File: config.mk
export PLATFORM = ihp-sg13g2
export DESIGN_NAME = wave_history_ctrl_flat
export DESIGN_NICKNAME = d
export VERILOG_FILES = /design/src/rtl/wave_pkg.sv /design/src/rtl/wave_history_ctrl_if.sv /design/src/rtl/sample_pacer.sv /design/src/rtl/wave_history_ctrl.sv /design/src/flat_wrapper.sv
export SDC_FILE = /design/constraint.sdc
export NUM_CORES = 1
export LEC_CHECK = 0
export BUFFER_PORTS_ARGS = -buffer_cell sg13g2_buf_2
export CORE_MARGIN = 17
export CORE_UTILIZATION = 62
export CTS_BUF_LIST = sg13g2_buf_16
export DETAILED_ROUTE_END_ITERATION = 6
export PLACE_DENSITY = 0.95
export SLEW_MARGIN = 5
export SYNTH_ARGS = -nofsm -noshare
export SYNTH_HDL_FRONTEND = slang
export SYNTH_SLANG_ARGS = --single-unit
File: constraint.sdc
create_clock -name clk_20khz -period 4.08 [get_ports clk_20khz]
set_input_delay 0.816 -clock clk_20khz [delete_from_list [all_inputs] [get_ports clk_20khz]]
set_output_delay 0.816 -clock clk_20khz [all_outputs]
set_load 0.02 [all_outputs]
File: src/rtl/wave_pkg.sv
// Shared types and constants for the waveform history write sequencer.
package wave_pkg;

    localparam int HIST_DEPTH = 96;
    localparam int ADDR_W     = 7;
    localparam int VOL_W      = 6;

    typedef enum logic [1:0] {
        CLEAR,
        IDLE,
        BURST
    } state_t;

    localparam logic [3:0] SP_1 = 4'b0001;
    localparam logic [3:0] SP_2 = 4'b0010;
    localparam logic [3:0] SP_4 = 4'b0100;
    localparam logic [3:0] SP_8 = 4'b1000;

    // One-hot codes double as their numeric value, so a plain compare gives the minimum.
    function automatic logic [3:0] run_len(input logic [3:0] thick, input logic [3:0] space);
        return (thick < space) ? thick : space;
    endfunction

endpackage

File: src/rtl/wave_history_ctrl_if.sv
// Write port bundle towards the dual-port history RAM.
interface wave_history_ctrl_if #(
    parameter int ADDR_W = wave_pkg::ADDR_W,
    parameter int VOL_W  = wave_pkg::VOL_W
);
    logic              wr_en;
    logic [ADDR_W-1:0] wr_addr;
    logic [VOL_W-1:0]  wr_data;

    modport master (output wr_en, output wr_addr, output wr_data);
    modport slave  (input  wr_en, input  wr_addr, input  wr_data);
endinterface

File: src/rtl/sample_pacer.sv
// Sample-rate pace counter: clear, hold and due detection.
module sample_pacer #(
    parameter int CNT_W = 20
) (
    input  logic             clk,
    input  logic             rst,
    input  logic             clear,
    input  logic             hold,
    input  logic [CNT_W-1:0] limit,
    output logic             due
);
    logic [CNT_W-1:0] cnt;

    assign due = (cnt >= limit);

    always_ff @(posedge clk or posedge rst) begin
        if (rst) begin
            cnt <= '0;
        end else if (clear) begin
            cnt <= '0;
        end else if (!hold) begin
            cnt <= due ? '0 : cnt + 1'b1;
        end
    end
endmodule

File: src/rtl/wave_history_ctrl.sv
// Write-side sequencer for the volume-bar history RAM (clear sweeps, paced bursts, bar config).
// Optional highlight window enabled by defining WAVE_HIST_HILITE_EN.
module wave_history_ctrl #(
    parameter int HIST_DEPTH = wave_pkg::HIST_DEPTH,
    parameter int ADDR_W     = wave_pkg::ADDR_W,
    parameter int VOL_W      = wave_pkg::VOL_W
) (
    input  logic                clk_20khz,
    input  logic                reset,
    input  logic [VOL_W-1:0]    volume_level,
    input  logic [19:0]         selected_count,
    input  logic                pause_switch,
    input  logic                menu_switch,
    input  logic                SW_2,
    input  logic                pb_left,
    input  logic                pb_right,
    input  logic                pb_up,
    input  logic                pb_clear,
    input  logic                pb_down,
    wave_history_ctrl_if.master wr,
    output logic [ADDR_W-1:0]   head_index,
    output logic [3:0]          bar_space,
    output logic [3:0]          bar_thickness,
    output logic                clear_busy,
    output logic                hilite_valid,
    output logic [ADDR_W-1:0]   hilite_lo,
    output logic [ADDR_W:0]     hilite_hi
);
    import wave_pkg::*;

    localparam logic [ADDR_W-1:0] LAST_ADDR = ADDR_W'(HIST_DEPTH - 1);
    localparam logic [ADDR_W:0]   DEPTH_X   = (ADDR_W+1)'(HIST_DEPTH);

    state_t            state, state_nx;
    logic [ADDR_W-1:0] clr_addr, clr_nx;
    logic [ADDR_W-1:0] head, head_nx;
    logic [ADDR_W-1:0] burst_addr, baddr_nx;
    logic [3:0]        burst_left, left_nx;
    logic [VOL_W-1:0]  vol_q, vol_nx;
    logic [3:0]        space, space_nx;
    logic [3:0]        thick, thick_nx;
    logic              en_nx, busy_nx;
    logic [ADDR_W-1:0] addr_nx;
    logic [VOL_W-1:0]  data_nx;
    logic [ADDR_W:0]   head_step;
    logic              cfg_ok, space_up, space_dn, force_clr, due;

    assign cfg_ok    = !menu_switch && !SW_2;
    assign space_up  = pb_right && cfg_ok && (space != SP_8);
    assign space_dn  = pb_left && !pb_right && cfg_ok && (space != SP_1);
    assign force_clr = space_up || space_dn || pb_clear;
    assign head_step = {1'b0, head} + {{(ADDR_W-3){1'b0}}, space};

    sample_pacer #(.CNT_W(20)) u_pacer (
        .clk   (clk_20khz),
        .rst   (reset),
        .clear (!pause_switch && (force_clr || state == CLEAR)),
        .hold  (pause_switch || state == BURST),
        .limit (selected_count),
        .due   (due)
    );

    always_comb begin
        state_nx = state;
        clr_nx   = clr_addr;
        head_nx  = head;
        baddr_nx = burst_addr;
        left_nx  = burst_left;
        vol_nx   = vol_q;
        space_nx = space;
        thick_nx = thick;
        en_nx    = 1'b0;
        addr_nx  = wr.wr_addr;
        data_nx  = wr.wr_data;
        busy_nx  = 1'b0;
        if (!pause_switch) begin
            if (pb_up) thick_nx = {thick[2:0], thick[3]};
            if (space_up)      space_nx = {space[2:0], 1'b0};
            else if (space_dn) space_nx = {1'b0, space[3:1]};
            // A forced clear pre-empts whatever the current state would have written or sampled.
            if (force_clr) begin
                state_nx = CLEAR;
                clr_nx   = '0;
            end else begin
                case (state)
                    CLEAR: begin
                        en_nx   = 1'b1;
                        addr_nx = clr_addr;
                        data_nx = '0;
                        busy_nx = 1'b1;
                        if (clr_addr == LAST_ADDR) begin
                            clr_nx   = '0;
                            head_nx  = '0;
                            state_nx = IDLE;
                        end else begin
                            clr_nx = clr_addr + 1'b1;
                        end
                    end
                    IDLE: begin
                        if (due) begin
                            vol_nx   = volume_level;
                            baddr_nx = head;
                            left_nx  = run_len(thick, space);
                            state_nx = BURST;
                        end
                    end
                    BURST: begin
                        en_nx    = ({1'b0, burst_addr} < DEPTH_X);
                        addr_nx  = burst_addr;
                        data_nx  = vol_q;
                        baddr_nx = burst_addr + 1'b1;
                        left_nx  = burst_left - 1'b1;
                        if (burst_left == 4'd1) begin
                            head_nx  = (head_step >= DEPTH_X) ? '0 : head_step[ADDR_W-1:0];
                            state_nx = IDLE;
                        end
                    end
                    default: state_nx = CLEAR;
                endcase
            end
        end
    end

    always_ff @(posedge clk_20khz or posedge reset) begin
        if (reset) begin
            state      <= CLEAR;
            clr_addr   <= '0;
            head       <= '0;
            burst_addr <= '0;
            burst_left <= '0;
            vol_q      <= '0;
            space      <= SP_1;
            thick      <= SP_1;
            wr.wr_en   <= 1'b0;
            wr.wr_addr <= '0;
            wr.wr_data <= '0;
            clear_busy <= 1'b0;
        end else begin
            state      <= state_nx;
            clr_addr   <= clr_nx;
            head       <= head_nx;
            burst_addr <= baddr_nx;
            burst_left <= left_nx;
            vol_q      <= vol_nx;
            space      <= space_nx;
            thick      <= thick_nx;
            wr.wr_en   <= en_nx;
            wr.wr_addr <= addr_nx;
            wr.wr_data <= data_nx;
            clear_busy <= busy_nx;
        end
    end

    assign head_index    = head;
    assign bar_space     = space;
    assign bar_thickness = thick;

`ifdef WAVE_HIST_HILITE_EN
    logic [1:0]      hsel;
    logic [ADDR_W:0] hwidth;

    assign hwidth = (ADDR_W+1)'(hsel) * (ADDR_W+1)'(space);

    always_ff @(posedge clk_20khz or posedge reset) begin
        if (reset) begin
            hsel         <= '0;
            hilite_valid <= 1'b0;
            hilite_lo    <= '0;
            hilite_hi    <= '0;
        end else if (!pause_switch) begin
            if (pb_down) hsel <= hsel + 1'b1;
            hilite_valid <= (hsel != 2'd0) && ({1'b0, head} >= hwidth);
            hilite_lo    <= head - hwidth[ADDR_W-1:0];
            hilite_hi    <= {1'b0, head} + hwidth - 1'b1;
        end
    end
`else
    logic unused_down;
    assign unused_down  = pb_down;
    assign hilite_valid = 1'b0;
    assign hilite_lo    = '0;
    assign hilite_hi    = '0;
`endif

endmodule

File: src/flat_wrapper.sv
// flat-port wrapper written by rule: the top's interface ports become plain ports
module wave_history_ctrl_flat import wave_pkg::*;
#(
    parameter int HIST_DEPTH = wave_pkg::HIST_DEPTH,
    parameter int ADDR_W     = wave_pkg::ADDR_W,
    parameter int VOL_W      = wave_pkg::VOL_W
)
  (clk_20khz, reset, volume_level, selected_count, pause_switch, menu_switch, SW_2, pb_left, pb_right, pb_up, pb_clear, pb_down, head_index, bar_space, bar_thickness, clear_busy, hilite_valid, hilite_lo, hilite_hi, wr_wr_en, wr_wr_addr, wr_wr_data);
  wave_history_ctrl_if #(.ADDR_W(ADDR_W), .VOL_W(VOL_W)) wr_i ();
  input  logic clk_20khz;
  input  logic reset;
  input  logic [VOL_W-1:0] volume_level;
  input  logic [19:0] selected_count;
  input  logic pause_switch;
  input  logic menu_switch;
  input  logic SW_2;
  input  logic pb_left;
  input  logic pb_right;
  input  logic pb_up;
  input  logic pb_clear;
  input  logic pb_down;
  output logic [ADDR_W-1:0] head_index;
  output logic [3:0] bar_space;
  output logic [3:0] bar_thickness;
  output logic clear_busy;
  output logic hilite_valid;
  output logic [ADDR_W-1:0] hilite_lo;
  output logic [ADDR_W:0] hilite_hi;
  output wire logic [$bits(wr_i.wr_en)-1:0] wr_wr_en;
  output wire logic [$bits(wr_i.wr_addr)-1:0] wr_wr_addr;
  output wire logic [$bits(wr_i.wr_data)-1:0] wr_wr_data;
  assign wr_wr_en = wr_i.wr_en;
  assign wr_wr_addr = wr_i.wr_addr;
  assign wr_wr_data = wr_i.wr_data;
  wave_history_ctrl #(.HIST_DEPTH(HIST_DEPTH), .ADDR_W(ADDR_W), .VOL_W(VOL_W)) u_core (.clk_20khz(clk_20khz), .reset(reset), .volume_level(volume_level), .selected_count(selected_count), .pause_switch(pause_switch), .menu_switch(menu_switch), .SW_2(SW_2), .pb_left(pb_left), .pb_right(pb_right), .pb_up(pb_up), .pb_clear(pb_clear), .pb_down(pb_down), .wr(wr_i), .head_index(head_index), .bar_space(bar_space), .bar_thickness(bar_thickness), .clear_busy(clear_busy), .hilite_valid(hilite_valid), .hilite_lo(hilite_lo), .hilite_hi(hilite_hi));
endmodule
# --- Yosys cells after proc, flatten, opt, wreduce, memory -nomap -nowiden ---
# Cells that the tools add are included.
totals:
  wordCells: 95
  in_bits: 36
  regBits: 76
  out_inout_bits: 46
op_classes:
  n_mux: 30
  n_bitwise: 2
  n_eq_ne: 13
  n_reduce_logical: 28
  magnitude_cmp: 4
  add_sub_neg: 5
ops:
  columns: ["operator", "n"]
  rows:
  - ["$mux W20", 3]
  - ["$mux W7", 7]
  - ["$pmux W7 S2", 3]
  - ["$add A20 B1 Y20 const B", 1]
  - ["$ge A20 B20 Y1", 1]
  - ["$mux W4", 4]
  - ["$add A7 B1 Y7 const B", 2]
  - ["$pmux W6 S2", 1]
  - ["$reduce_and A4 Y1", 3]
  - ["$ne A3 B2 Y1 const B", 3]
  - ["$add A7 B4 Y8", 1]
  - ["$ge A8 B7 Y1 const B", 1]
  - ["$mux W2", 4]
  - ["$ne A2 B2 Y1 const B", 4]
  - ["$pmux W4 S2", 1]
  - ["$reduce_bool A2 Y1", 4]
  - ["$eq A7 B7 Y1 const B", 1]
  - ["$logic_and A1 B1 Y1", 7]
  - ["$lt A7 B7 Y1 const B", 1]
  - ["$pmux W2 S3", 1]
  - ["$reduce_and A2 Y1", 3]
  - ["$mux W1", 5]
  - ["$reduce_and A5 Y1", 1]
  - ["$eq A4 B1 Y1 const B", 1]
  - ["12 further kinds", 19]

# --- Longest topological paths before layout ---
# Gate-level depths: netlist of run 1.
depth:
  word_depth: 9
  depth_mapped: 11
  ltp_nobuf: 7

# --- By module ---
# From an unflattened synthesis of run 1, not the netlist that was laid out.
hier_totals:
  hier_cells: 533
  hier_area_um2: 7886.7
modules_own_cells:
  columns: ["module", "area_each_um2", "cells_per_inst", "seq_area_each_um2", "instances"]
  rows:
  - ["wave_history_ctrl", 5521.0, 365, 2743.4, 1]
  - ["sample_pacer", 2365.8, 168, 979.8, 1]

# --- Least setup slack after synthesis of run 1 ---
# Ideal clock, no wire load.
synth_timing:
  path_type: "input-to-reg"
  startpoint: "in pause_switch"
  endpoint: "reg u_core.burst_addr[2]"
  arrival_time_ns: 1.896
  setup_slack_ns: 2.046
  required_ns: 3.942
  path_stages: 9
  setup_ns: 0.138
  path_buffers: 3
  path_cell_list: "buf_4 nor4_1 o21ai_1 and2_1 buf_4 nor4_2 nand2_2 buf_4 a221oi_1"
synth_between:
  elab_chain_len: 2
synth_rtl:
  columns: ["element", "line_no", "source"]
  rows:
  - ["start: declaration", "flat_wrapper.sv:14", "input logic pause_switch;"]
  - ["$not A1 Y1 (no source line)", null, null]
  - ["$reduce_and A4 Y1 (no source line)", null, null]
  - ["end signal: assignment", "wave_history_ctrl.sv:142", "burst_addr <= baddr_nx;"]
  - ["end: declaration", "wave_history_ctrl.sv:37", "logic [ADDR_W-1:0] burst_addr, baddr_nx;"]
# Every way passes these cells.
# A chain may end at the register's enable or synchronous reset.

# --- Final worst setup path of run 1 ---
layout_timing:
  startpoint: "in selected_count[10]"
  endpoint: "reg u_core.burst_addr[2]"
layout_between:
  elab_chain_len: 3
layout_rtl:
  columns: ["element", "line_no", "source"]
  rows:
  - ["start: declaration", "flat_wrapper.sv:13", "input logic [19:0] selected_count;"]
  - ["$ge A20 B20 Y1", "sample_pacer.sv:14", "assign due = (cnt >= limit);"]
  - ["$ne A2 B2 Y1 (no source line)", null, null]
  - ["$reduce_and A4 Y1 (no source line)", null, null]
# Every way passes these cells.

==> results by group, run 1 <==
Timing
  • Worst Clk Skew: 0.0171 ns
  • Worst slew pin tran: 0.439 ns
  • RSZ-0062 raised after global routing: no
  • Final setup violation count: 0
  • Final Max Tran Viols: 0
  • Hold Slack: 0.298 ns
  • Setup TNS Final: 0 ns
  • Final Hold Violating Endpoints: 0
  • Fin crit share: 0.567
  • Max Clk Rate: 432 MHz
  • Slew HR: 0.825
  • Max-fanout violation count: 1
  • Minimum clock period: 2.31 ns

Die
  • Die W: 150 µm
  • Die outline area: 22400 µm²
  • IO Count: 82
  • Core ar.: 13100 µm²
  • Die height: 150 µm
  • Tapcell Cnt: 0
  • Starting Density: 0.635
  • Cell Rows: 30

Power
  • Post-layout power: 2240 µW
  • Net Sw Frac: 0.199
  • Power density over cell area: 234 nW/µm²
  • Int Pwr: 1790 µW
  • Clock power frac: 0.378
  • Seq pwr share: 0.497
  • Comb pwr share: 0.125
  • Maximum vdd drop: 5.46 mV
  • Sw Pwr: 446 µW
  • Lkg Pwr: 0.295 µW

Worst setup path
  • Critical path peak fanout: 8
  • Critical Path Source Type: input pin
  • CP top delay family: compound AO/OA/AOI/OAI gates
  • CP dominant cell by count: buf_1
  • Worst path buffer plus inverter count: 3
  • Crit-path slowest cell: buf_1
  • CP cell instances: buf_2 > xnor2_1 > nand4_1 > nor4_1 > a22oi_1 > o21ai_1 > buf_1 > nand2_2 > buf_1 > a221oi_1
  • CP peak stage delay: 0.22 ns
  • R2r startpoint: u_core.u_pacer.cnt[7]
  • R2R Setup Slk: 2.17 ns
  • Element type at the critical path end: flop
  • Setup crit start: selected_count[10]
  • Worst setup path end: u_core.burst_addr[2]
  • RR Endpoint: u_core.burst_addr[2]
  • Kind of critical path: in -> reg
  • Cell count along the critical path: 10
  • Worst EP arrival: 2.38 ns
  • Reg2Reg Depth: 9
  • Required @ worst endpoint: 4.14 ns

Placement
  • GPL Wtd Cong: 0.526
  • I/O Buffers: 64
  • Post-DP HPWL: 12300 µm

Global route
  • First-pass GRT wire length: 26600 µm
  • Antenna violations before repair: 0
  • Gr ovfl total: 0
  • Total Routing Usage GR: 0.104
  • Largest net degree at the start of global routing: 17
  • Vias in the first global route: 4021

Finish
  • Layout cell share with drive strength beyond 1: 0.138
  • Post-layout util: 0.733
  • Most common cell after layout, fill and taps aside: dfrbpq_1
  • Area delta synth->final: 15.5%
  • # diodes: 0
  • Final #Nets: 657
  • Most frequent cells in the layout: dfrbpq_1 (76), buf_2 (64), nor2_1 (46), o21ai_1 (44), nand2_1 (37)

Drt
  • Post-DRT Antenna Nets: 0
  • WL/cell: 27.1 µm
  • DRT Pass-1 Iters: 6
  • Vias per inst: 6.74
  • Drt drc: 0
  • Starting DRT DRC Count: 497
  • Via count: 4199
  • Drt total wl: 16900 µm

Logic synthesis
  • Syn Inst Count: 540
  • Post-synthesis compound-gate area fraction: 0.138
  • Yosys top cell area share: 0.449
  • Proportion of synthesized area in mux cells: 0.0503
  • Synthesis-stage register bit count: 76
  • Simple-gate share of the synthesized area: 0.231
  • Syn_area_per_cell: 15.4 µm²
  • Synth area leader: dfrbpq_1
  • Yosys cell types: 34
  • Largest family of logic cells by synthesized area: simple AND/OR/NAND/NOR gates
  • Cell area after synthesis: 8300 µm²
  • Area contributors post-synth: dfrbpq_1 (45%), mux2_1 (5.0%), o21ai_1 (4.8%)
  • XOR/XNOR Fraction of Synth Area: 0.0595
  • Sequential area share after synthesis: 0.449
  • Synth warnings: 1

CTS
  • Clk sink count: 76
  • Post-CTS Resized: 0
  • TritonCTS clock tree: done
  • H-tree lvl count: 4
  • Hold_buf cts: 0
  • Worst-Skew Late Latency: 0.22 ns
  • Clock Pin Slew Worst Setup and Hold Paths: 0.03 ns
  • CTS root buffer: buf_16
  • Post-CTS Setup Bufs: 0
  • Cts bufs inserted: 17
  • CTS Buffer Depth: 2

Outcome
  • Failing checks: fanout limit
  • Status: finished, violations left

Flow run
  • Max-cap violations: 0

Hold path
  • Worst hold path class: reg -> reg
## cell usage after synthesis (all sizes together)
cell	n
mux2	23
nor2b	21
nand2b	22
nand3b	3
a221oi	9
inv	32
a21o	11
or4	2
xnor2	23
a21oi	33
a22oi	16
and4	6
xor2	11
nand2	39
buf	48
and2	12
or3	1
nand4	9
o21ai	44
nand3	17
nor3	12
or2	10
nor2	46
dfrbpq	76
tielo	1
nor4	5
and3	8
## through the flow
stage	area [µm²]	cells	worst slack [ns]
2_1_floorplan	8410	555	1.73
5_1_grt	9580	623	1.63
3_5_place_dp	8790	602	1.67
3_3_place_gp	8790	602	1.68
4_1_cts	9580	623	1.74
6_report	9580	623	1.77
## sequential cells by signal, indices dropped and copies added, names as in the netlist, 6 cells and up
name / count
u_core.wr.wr_data: 6
u_core.head_index: 7
u_core.vol_q: 6
u_core.u_pacer.cnt: 20
u_core.burst_addr: 7
u_core.clr_addr: 7
u_core.wr.wr_addr: 7
## layout make-up
cell class,instances,area (µm²)
clock inverter,4,21.8
clock buffer,17,771
tie,16,116
sequential,76,3720
timing repair buffer,95,806
inverter,32,174
fill,523,3480
multi-input combinational,383,3970
## power by group through the flow
stage                     Sequential (µW)  Clock [µW]  Combinational, µW
after floorplan                      1120           0                194
after detailed placement             1120           0                274
after global placement               1120           0                261
final                                1110         847                279
after CTS                            1110         853                278
after global routing                 1120         883                309
## worst register-to-register path: cells and delay by family (launching register included)
| kind | cells | stage delay, ns |
|---|---|---|
| AND/OR/NAND/NOR | 4 | 0.61 |
| AO/OA/AOI/OAI | 3 | 0.51 |
| buffers and inverters | 2 | 0.40 |
| flip-flops | 1 | 0.23 |
## worst min-delay path by stage
stage | slack (ns) | from | cells past startpoint | end
floorplan | 0.28 | u_core.bar_thickness[0] | 1 | u_core.bar_thickness[1]
global placement | 0.29 | u_core.wr.wr_data[2] | 2 | u_core.wr.wr_data[2]
detailed placement | 0.29 | u_core.wr.wr_data[3] | 2 | u_core.wr.wr_data[3]
CTS | 0.30 | u_core.wr.wr_data[3] | 2 | u_core.wr.wr_data[3]
finish | 0.30 | u_core.wr.wr_data[3] | 2 | u_core.wr.wr_data[3]
global route | 0.31 | u_core.wr.wr_data[3] | 2 | u_core.wr.wr_data[3]
## cell families (layout without fill, tap and decap cells)
family | Yosys count | after routing
xor+xnor | 34 | 34
simple gates | 213 | 213
mux | 23 | 23
other cells | 1 | 16
compound gates | 113 | 113
buf+inv | 80 | 148
flops | 76 | 76
## routing by layer
metal | global-route usage | wire length [µm] | share of wire
Metal5 | 0 | 57 | 0.0034
Metal4 | 0.00226 | 1260 | 0.075
Metal3 | 0.139 | 6470 | 0.38
Metal2 | 0.293 | 9090 | 0.54
Note: power is estimated with default switching activity, not from simulation.
==> run 2, diff against run 1 <==
- CORE_UTILIZATION: 62 -> 52
- PLACE_DENSITY: 0.95 -> 0.9
- clock period: 4.08 -> 1.9 ns (I/O delays scaled with it)
==> run 2 against run 1 <==
Compared with the run above:
- sequential share of layout area decreased by 0.43 points
- critical path depth shrank 2
- register-to-register slack worse by 2.0 ns
- sequential power grew 110%
- via count decreased by 3.8%
- setup slack worse by 1.6 ns
- the flow still finishes with violations (fanout limit)
- critical path type is now reg -> reg
==> results by group, run 2 (synthesized netlist as in run 1, its figures left out) <==
Outcome
  • Status: finished, violations left
  • Failing checks: fanout limit

Worst setup path
  • Reg2Reg Depth: 8
  • Critical Path Source Type: flop
  • Element type at the critical path end: flop
  • Required @ worst endpoint: 1.99 ns
  • Critical path peak fanout: 7
  • Worst EP arrival: 1.81 ns
  • Kind of critical path: reg -> reg

Hold path
  • Worst hold path cell count: 2
  • Worst hold path class: reg -> reg

Flow run
  • Max-cap violations: 0

Power
  • Power density over cell area: 497 nW/µm²
  • Post-layout power: 4810 µW
  • Lkg Pwr: 0.415 µW
  • Maximum vdd drop: 8.06 mV

Drt
  • Detail Route Metal3 WL: 6440 µm
  • Metal4 Wirelength: 731 µm
  • Drt drc: 0
  • Starting DRT DRC Count: 271
  • WL/cell: 25.2 µm
  • DRT Pass-1 Iters: 4
  • Metal2 wire length: 8690 µm
  • Post-DRT Antenna Nets: 0
  • Via count: 4039
  • Vias per inst: 6.38
  • Drt total wl: 15900 µm

Finish
  • Area delta synth->final: 16.8%
  • Most frequent cells in the layout: dfrbpq_1 (76), buf_2 (65), nor2_1 (46), o21ai_1 (44)
  • Seq. cell area: 3720 µm²
  • # diodes: 0
  • Final #Nets: 667
  • Post-Layout Cell Count: 633
  • Biggest register: u_core.u_pacer.cnt
  • Fillcell total: 732
  • Multi-input gate area: 3970 µm²
  • Most common cell after layout, fill and taps aside: dfrbpq_1
  • Largest register FFs: 20
  • Layout cell share with drive strength beyond 1: 0.144

Timing
  • Slew HR: 0.841
  • Final Hold Violating Endpoints: 0
  • Setup TNS Final: 0 ns
  • Final WS setup: 0.187 ns
  • Max Clk Rate: 584 MHz
  • Worst Clk Skew: 0.00354 ns
  • RSZ-0062 raised after global routing: no
  • Max-fanout violation count: 1
  • Final setup violation count: 0
  • Final Max Tran Viols: 0
  • Hold Slack: 0.299 ns
  • Minimum clock period: 1.71 ns
  • Worst slew pin tran: 0.398 ns
  • Fin crit share: 0.902

Global route
  • Vias in the first global route: 4038
  • Largest net degree at the start of global routing: 17
  • Gr ovfl total: 0
  • First-pass GRT wire length: 25500 µm
  • Antenna violations before repair: 0
  • Total Routing Usage GR: 0.0847

Die
  • Cell Rows: 32
  • Core ar.: 15200 µm²
  • Die height: 160 µm
  • Tapcell Cnt: 0
  • Starting Density: 0.545
  • Die outline area: 25700 µm²
  • Die W: 160 µm
  • IO Count: 82

Placement
  • DP Cell Count: 612
  • Post-DP HPWL: 12200 µm
  • I/O Buffers: 64
  • GPL Wtd Cong: 0.527
  • Dpl ws: 0.0493 ns

CTS
  • Cts bufs inserted: 17
  • H-tree lvl count: 4
  • CTS root buffer: buf_16
  • TritonCTS clock tree: done
  • Worst-Skew Late Latency: 0.21 ns
  • Post-CTS Setup Bufs: 0
  • Post-CTS Resized: 0
  • Clock Pin Slew Worst Setup and Hold Paths: 0.02 ns
  • Hold_buf cts: 0
  • CTS Buffer Depth: 2
  • Clk sink count: 76
run 2: changes by cell type in the layout (fill, tap and decap cells not counted), sizes merged:
cell  change
buf      +10
run 2: critical path, cell delays in order (launching register included):
cell,delay [ns]
dfrbpq_1,0.24
xnor2_1,0.12
nand4_1,0.17
nor4_1,0.17
a22oi_1,0.12
o21ai_1,0.22
buf_1,0.22
a21o_1,0.21
a21o_1,0.13
run 2: metal layers:
| metal | GRT usage | share of wire |
|---|---|---|
| Metal4 | 0.000879 | 0.046 |
| Metal2 | 0.229 | 0.55 |
| Metal5 | 0 | 0.0042 |
| Metal3 | 0.122 | 0.40 |
run 2: metrics by stage:
step	util	cell area (µm²)
finish	0.637	9690
global placement	0.585	8900
global route	0.637	9690
floorplan	-	8410
CTS	0.637	9690
detailed placement	0.585	8900
run 2: power breakdown:
| part | switching (µW) | internal [µW] |
|---|---|---|
| Sequential | 66.7 | 2310 |
| Clock | 526 | 1290 |
| Combinational | 359 | 256 |
| Total | 952 | 3860 |
run 2: final cells by class:
cell class	count	area share
sequential	76	0.384
timing repair buffer	105	0.0940
clock buffer	17	0.0796
multi-input combinational	383	0.410
clock inverter	4	0.00225
inverter	32	0.0182
tie	16	0.0120
run 2: path summary, 6_finish.rpt:
path                                           end              startpoint  slack, ns
min in group asynchronous    u_core.u_pacer.cnt[5]                   reset       0.45
hold reg to reg               u_core.wr.wr_data[3]    u_core.wr.wr_data[3]       0.30
setup / recovery              u_core.burst_addr[6]  u_core.u_pacer.cnt[11]       0.19
hold / removal                u_core.wr.wr_data[3]    u_core.wr.wr_data[3]       0.30
setup reg to reg              u_core.burst_addr[6]  u_core.u_pacer.cnt[11]       0.19
max in group asynchronous  u_core.bar_thickness[1]                   reset       0.93
==> run 3, diff against run 2 <==
- CORE_UTILIZATION: 52 -> 40
- PLACE_DENSITY: 0.9 -> 0.72
- clock period: 1.9 -> 2.2 ns (I/O delays scaled with it)
==> run 3 against run 2 <==
Compared with the run above:
- the flow still finishes with violations (fanout limit)
- routed wire length decreased by 0.62%
- critical endpoint unchanged
- first-iteration DRC count decreased by 6.6%
- worst hold slack improved by 0.0016 ns
- clock skew increased by 0.0075 ns
- register-to-register slack improved by 0.31 ns
- via count decreased by 2.8%
- utilization decreased by 16 points
- highest routed layer unchanged
==> results by group, run 3 (synthesized netlist as in run 1, its figures left out) <==
Finish
  • Multi-input gate area: 3970 µm²
  • Biggest register: u_core.u_pacer.cnt
  • Final #Nets: 663
  • Fillcell total: 1183
  • Area delta synth->final: 16.0%
  • Most frequent cells in the layout: dfrbpq_1 (76), buf_2 (65), nor2_1 (46), o21ai_1 (44), nand2_1 (37)
  • Layout cell share with drive strength beyond 1: 0.138
  • Most common cell after layout, fill and taps aside: dfrbpq_1
  • Seq. cell area: 3720 µm²
  • # diodes: 0
  • Largest register FFs: 20

Hold path
  • Worst hold path class: reg -> reg

Die
  • Core ar.: 20100 µm²
  • Tapcell Cnt: 0
  • Die height: 178 µm
  • IO Count: 82
  • Cell Rows: 37
  • Starting Density: 0.413
  • Die W: 178 µm
  • Die outline area: 31700 µm²

Global route
  • Vias in the first global route: 3983
  • Total Routing Usage GR: 0.0687
  • Gr ovfl total: 0
  • First-pass GRT wire length: 25200 µm
  • Largest net degree at the start of global routing: 17
  • Antenna violations before repair: 0

Timing
  • Final setup violation count: 0
  • Final WS setup: 0.469 ns
  • Worst Clk Skew: 0.0111 ns
  • Minimum clock period: 1.73 ns
  • Slew HR: 0.862
  • Worst slew pin tran: 0.345 ns
  • Setup TNS Final: 0 ns
  • Max Clk Rate: 578 MHz
  • Final Hold Violating Endpoints: 0
  • RSZ-0062 raised after global routing: no
  • Fin crit share: 0.787
  • Max-fanout violation count: 1
  • Final Max Tran Viols: 0

CTS
  • Hold_buf cts: 0
  • Post-CTS Resized: 0
  • Worst-Skew Late Latency: 0.22 ns
  • Post-CTS Setup Bufs: 0
  • Clock Pin Slew Worst Setup and Hold Paths: 0.02 ns
  • CTS root buffer: buf_16
  • CTS Buffer Depth: 2
  • Clk sink count: 76
  • Cts bufs inserted: 17
  • TritonCTS clock tree: done
  • H-tree lvl count: 4

Drt
  • Via count: 3927
  • DRT Pass-1 Iters: 4
  • Drt total wl: 15800 µm
  • Drt drc: 0
  • Post-DRT Antenna Nets: 0
  • Vias per inst: 6.24
  • Starting DRT DRC Count: 253
  • WL/cell: 25.2 µm

Worst setup path
  • Required @ worst endpoint: 2.29 ns
  • Element type at the critical path end: flop
  • Critical path peak fanout: 7
  • Kind of critical path: in -> reg
  • Worst EP arrival: 1.83 ns
  • Critical Path Source Type: input pin
  • R2R Setup Slk: 0.50 ns

Placement
  • Post-DP HPWL: 12500 µm
  • GPL Wtd Cong: 0.498
  • Dpl ws: 0.256 ns
  • I/O Buffers: 64

Power
  • Seq pwr share: 0.496
  • Sw Pwr: 810 µW
  • Net Sw Frac: 0.196
  • Comb pwr share: 0.126
  • Power density over cell area: 430 nW/µm²
  • Clock power frac: 0.378
  • Int Pwr: 3330 µW
  • Lkg Pwr: 0.704 µW
  • Maximum vdd drop: 5.81 mV

Flow run
  • Max-cap violations: 0

Outcome
  • Status: finished, violations left
  • Failing checks: fanout limit
## run 3: cell types whose count changed in the layout (fill, tap and decap cells not counted), sizes merged
cell | previous run | this run
buf | 122 | 118
## run 3: cell type report
class                           count  share of cell area
Multi-Input combinational cell    383               0.412
Sequential cell                    76               0.387
Timing Repair Buffer              101              0.0884
Clock buffer                       17              0.0801
Inverter                           32              0.0181
Tie cell                           16              0.0121
Clock inverter                      4             0.00226
## run 3: power by group through the flow
stage               combinational [µW]  sequential [µW]  clock (µW)
CTS                                524             2060        1580
global route                       583             2070        1640
detailed placement                 520             2070           0
floorplan                          360             2080           0
global placement                   504             2070           0
finish                             521             2050        1570
## run 3: layer usage
metal   track usage  vias up  wire (µm)
Metal5            0        -          3
Metal4     0.000142        2        491
Metal3        0.102       97       6510
Metal2        0.182     1775       8830
Metal1            -     2053          -
## run 3: per-stage QoR
step / total power [µW] / hold slack [ns] / cell area, µm² / utilization / cells
floorplan: 2440 / 0.281 / 8410 / - / 555
global placement: 2570 / 0.289 / 8830 / 0.440 / 608
detailed placement: 2590 / 0.296 / 8830 / 0.440 / 608
CTS: 4160 / 0.304 / 9630 / 0.480 / 629
global route: 4280 / 0.323 / 9630 / 0.480 / 629
finish: 4140 / 0.301 / 9630 / 0.480 / 629
## run 3: worst paths after layout
path	cells after the start	start	endpoint
worst min register to register	2	u_core.wr.wr_data[2]	u_core.wr.wr_data[2]
worst min-delay path	2	u_core.wr.wr_data[2]	u_core.wr.wr_data[2]
max in group asynchronous	5	reset	u_core.wr.wr_addr[6]
worst max register to register	8	u_core.u_pacer.cnt[11]	u_core.burst_addr[6]
min in group asynchronous	3	reset	u_core.clr_addr[4]
worst max-delay path	9	selected_count[11]	u_core.burst_addr[6]
## run 3: critical path: stages
cell and delay [ns]:
buf_2 0.07, xnor2_1 0.09, nand4_1 0.17, nor4_1 0.17
a22oi_1 0.12, o21ai_1 0.20, buf_1 0.22, a21o_1 0.22
a21o_1 0.13
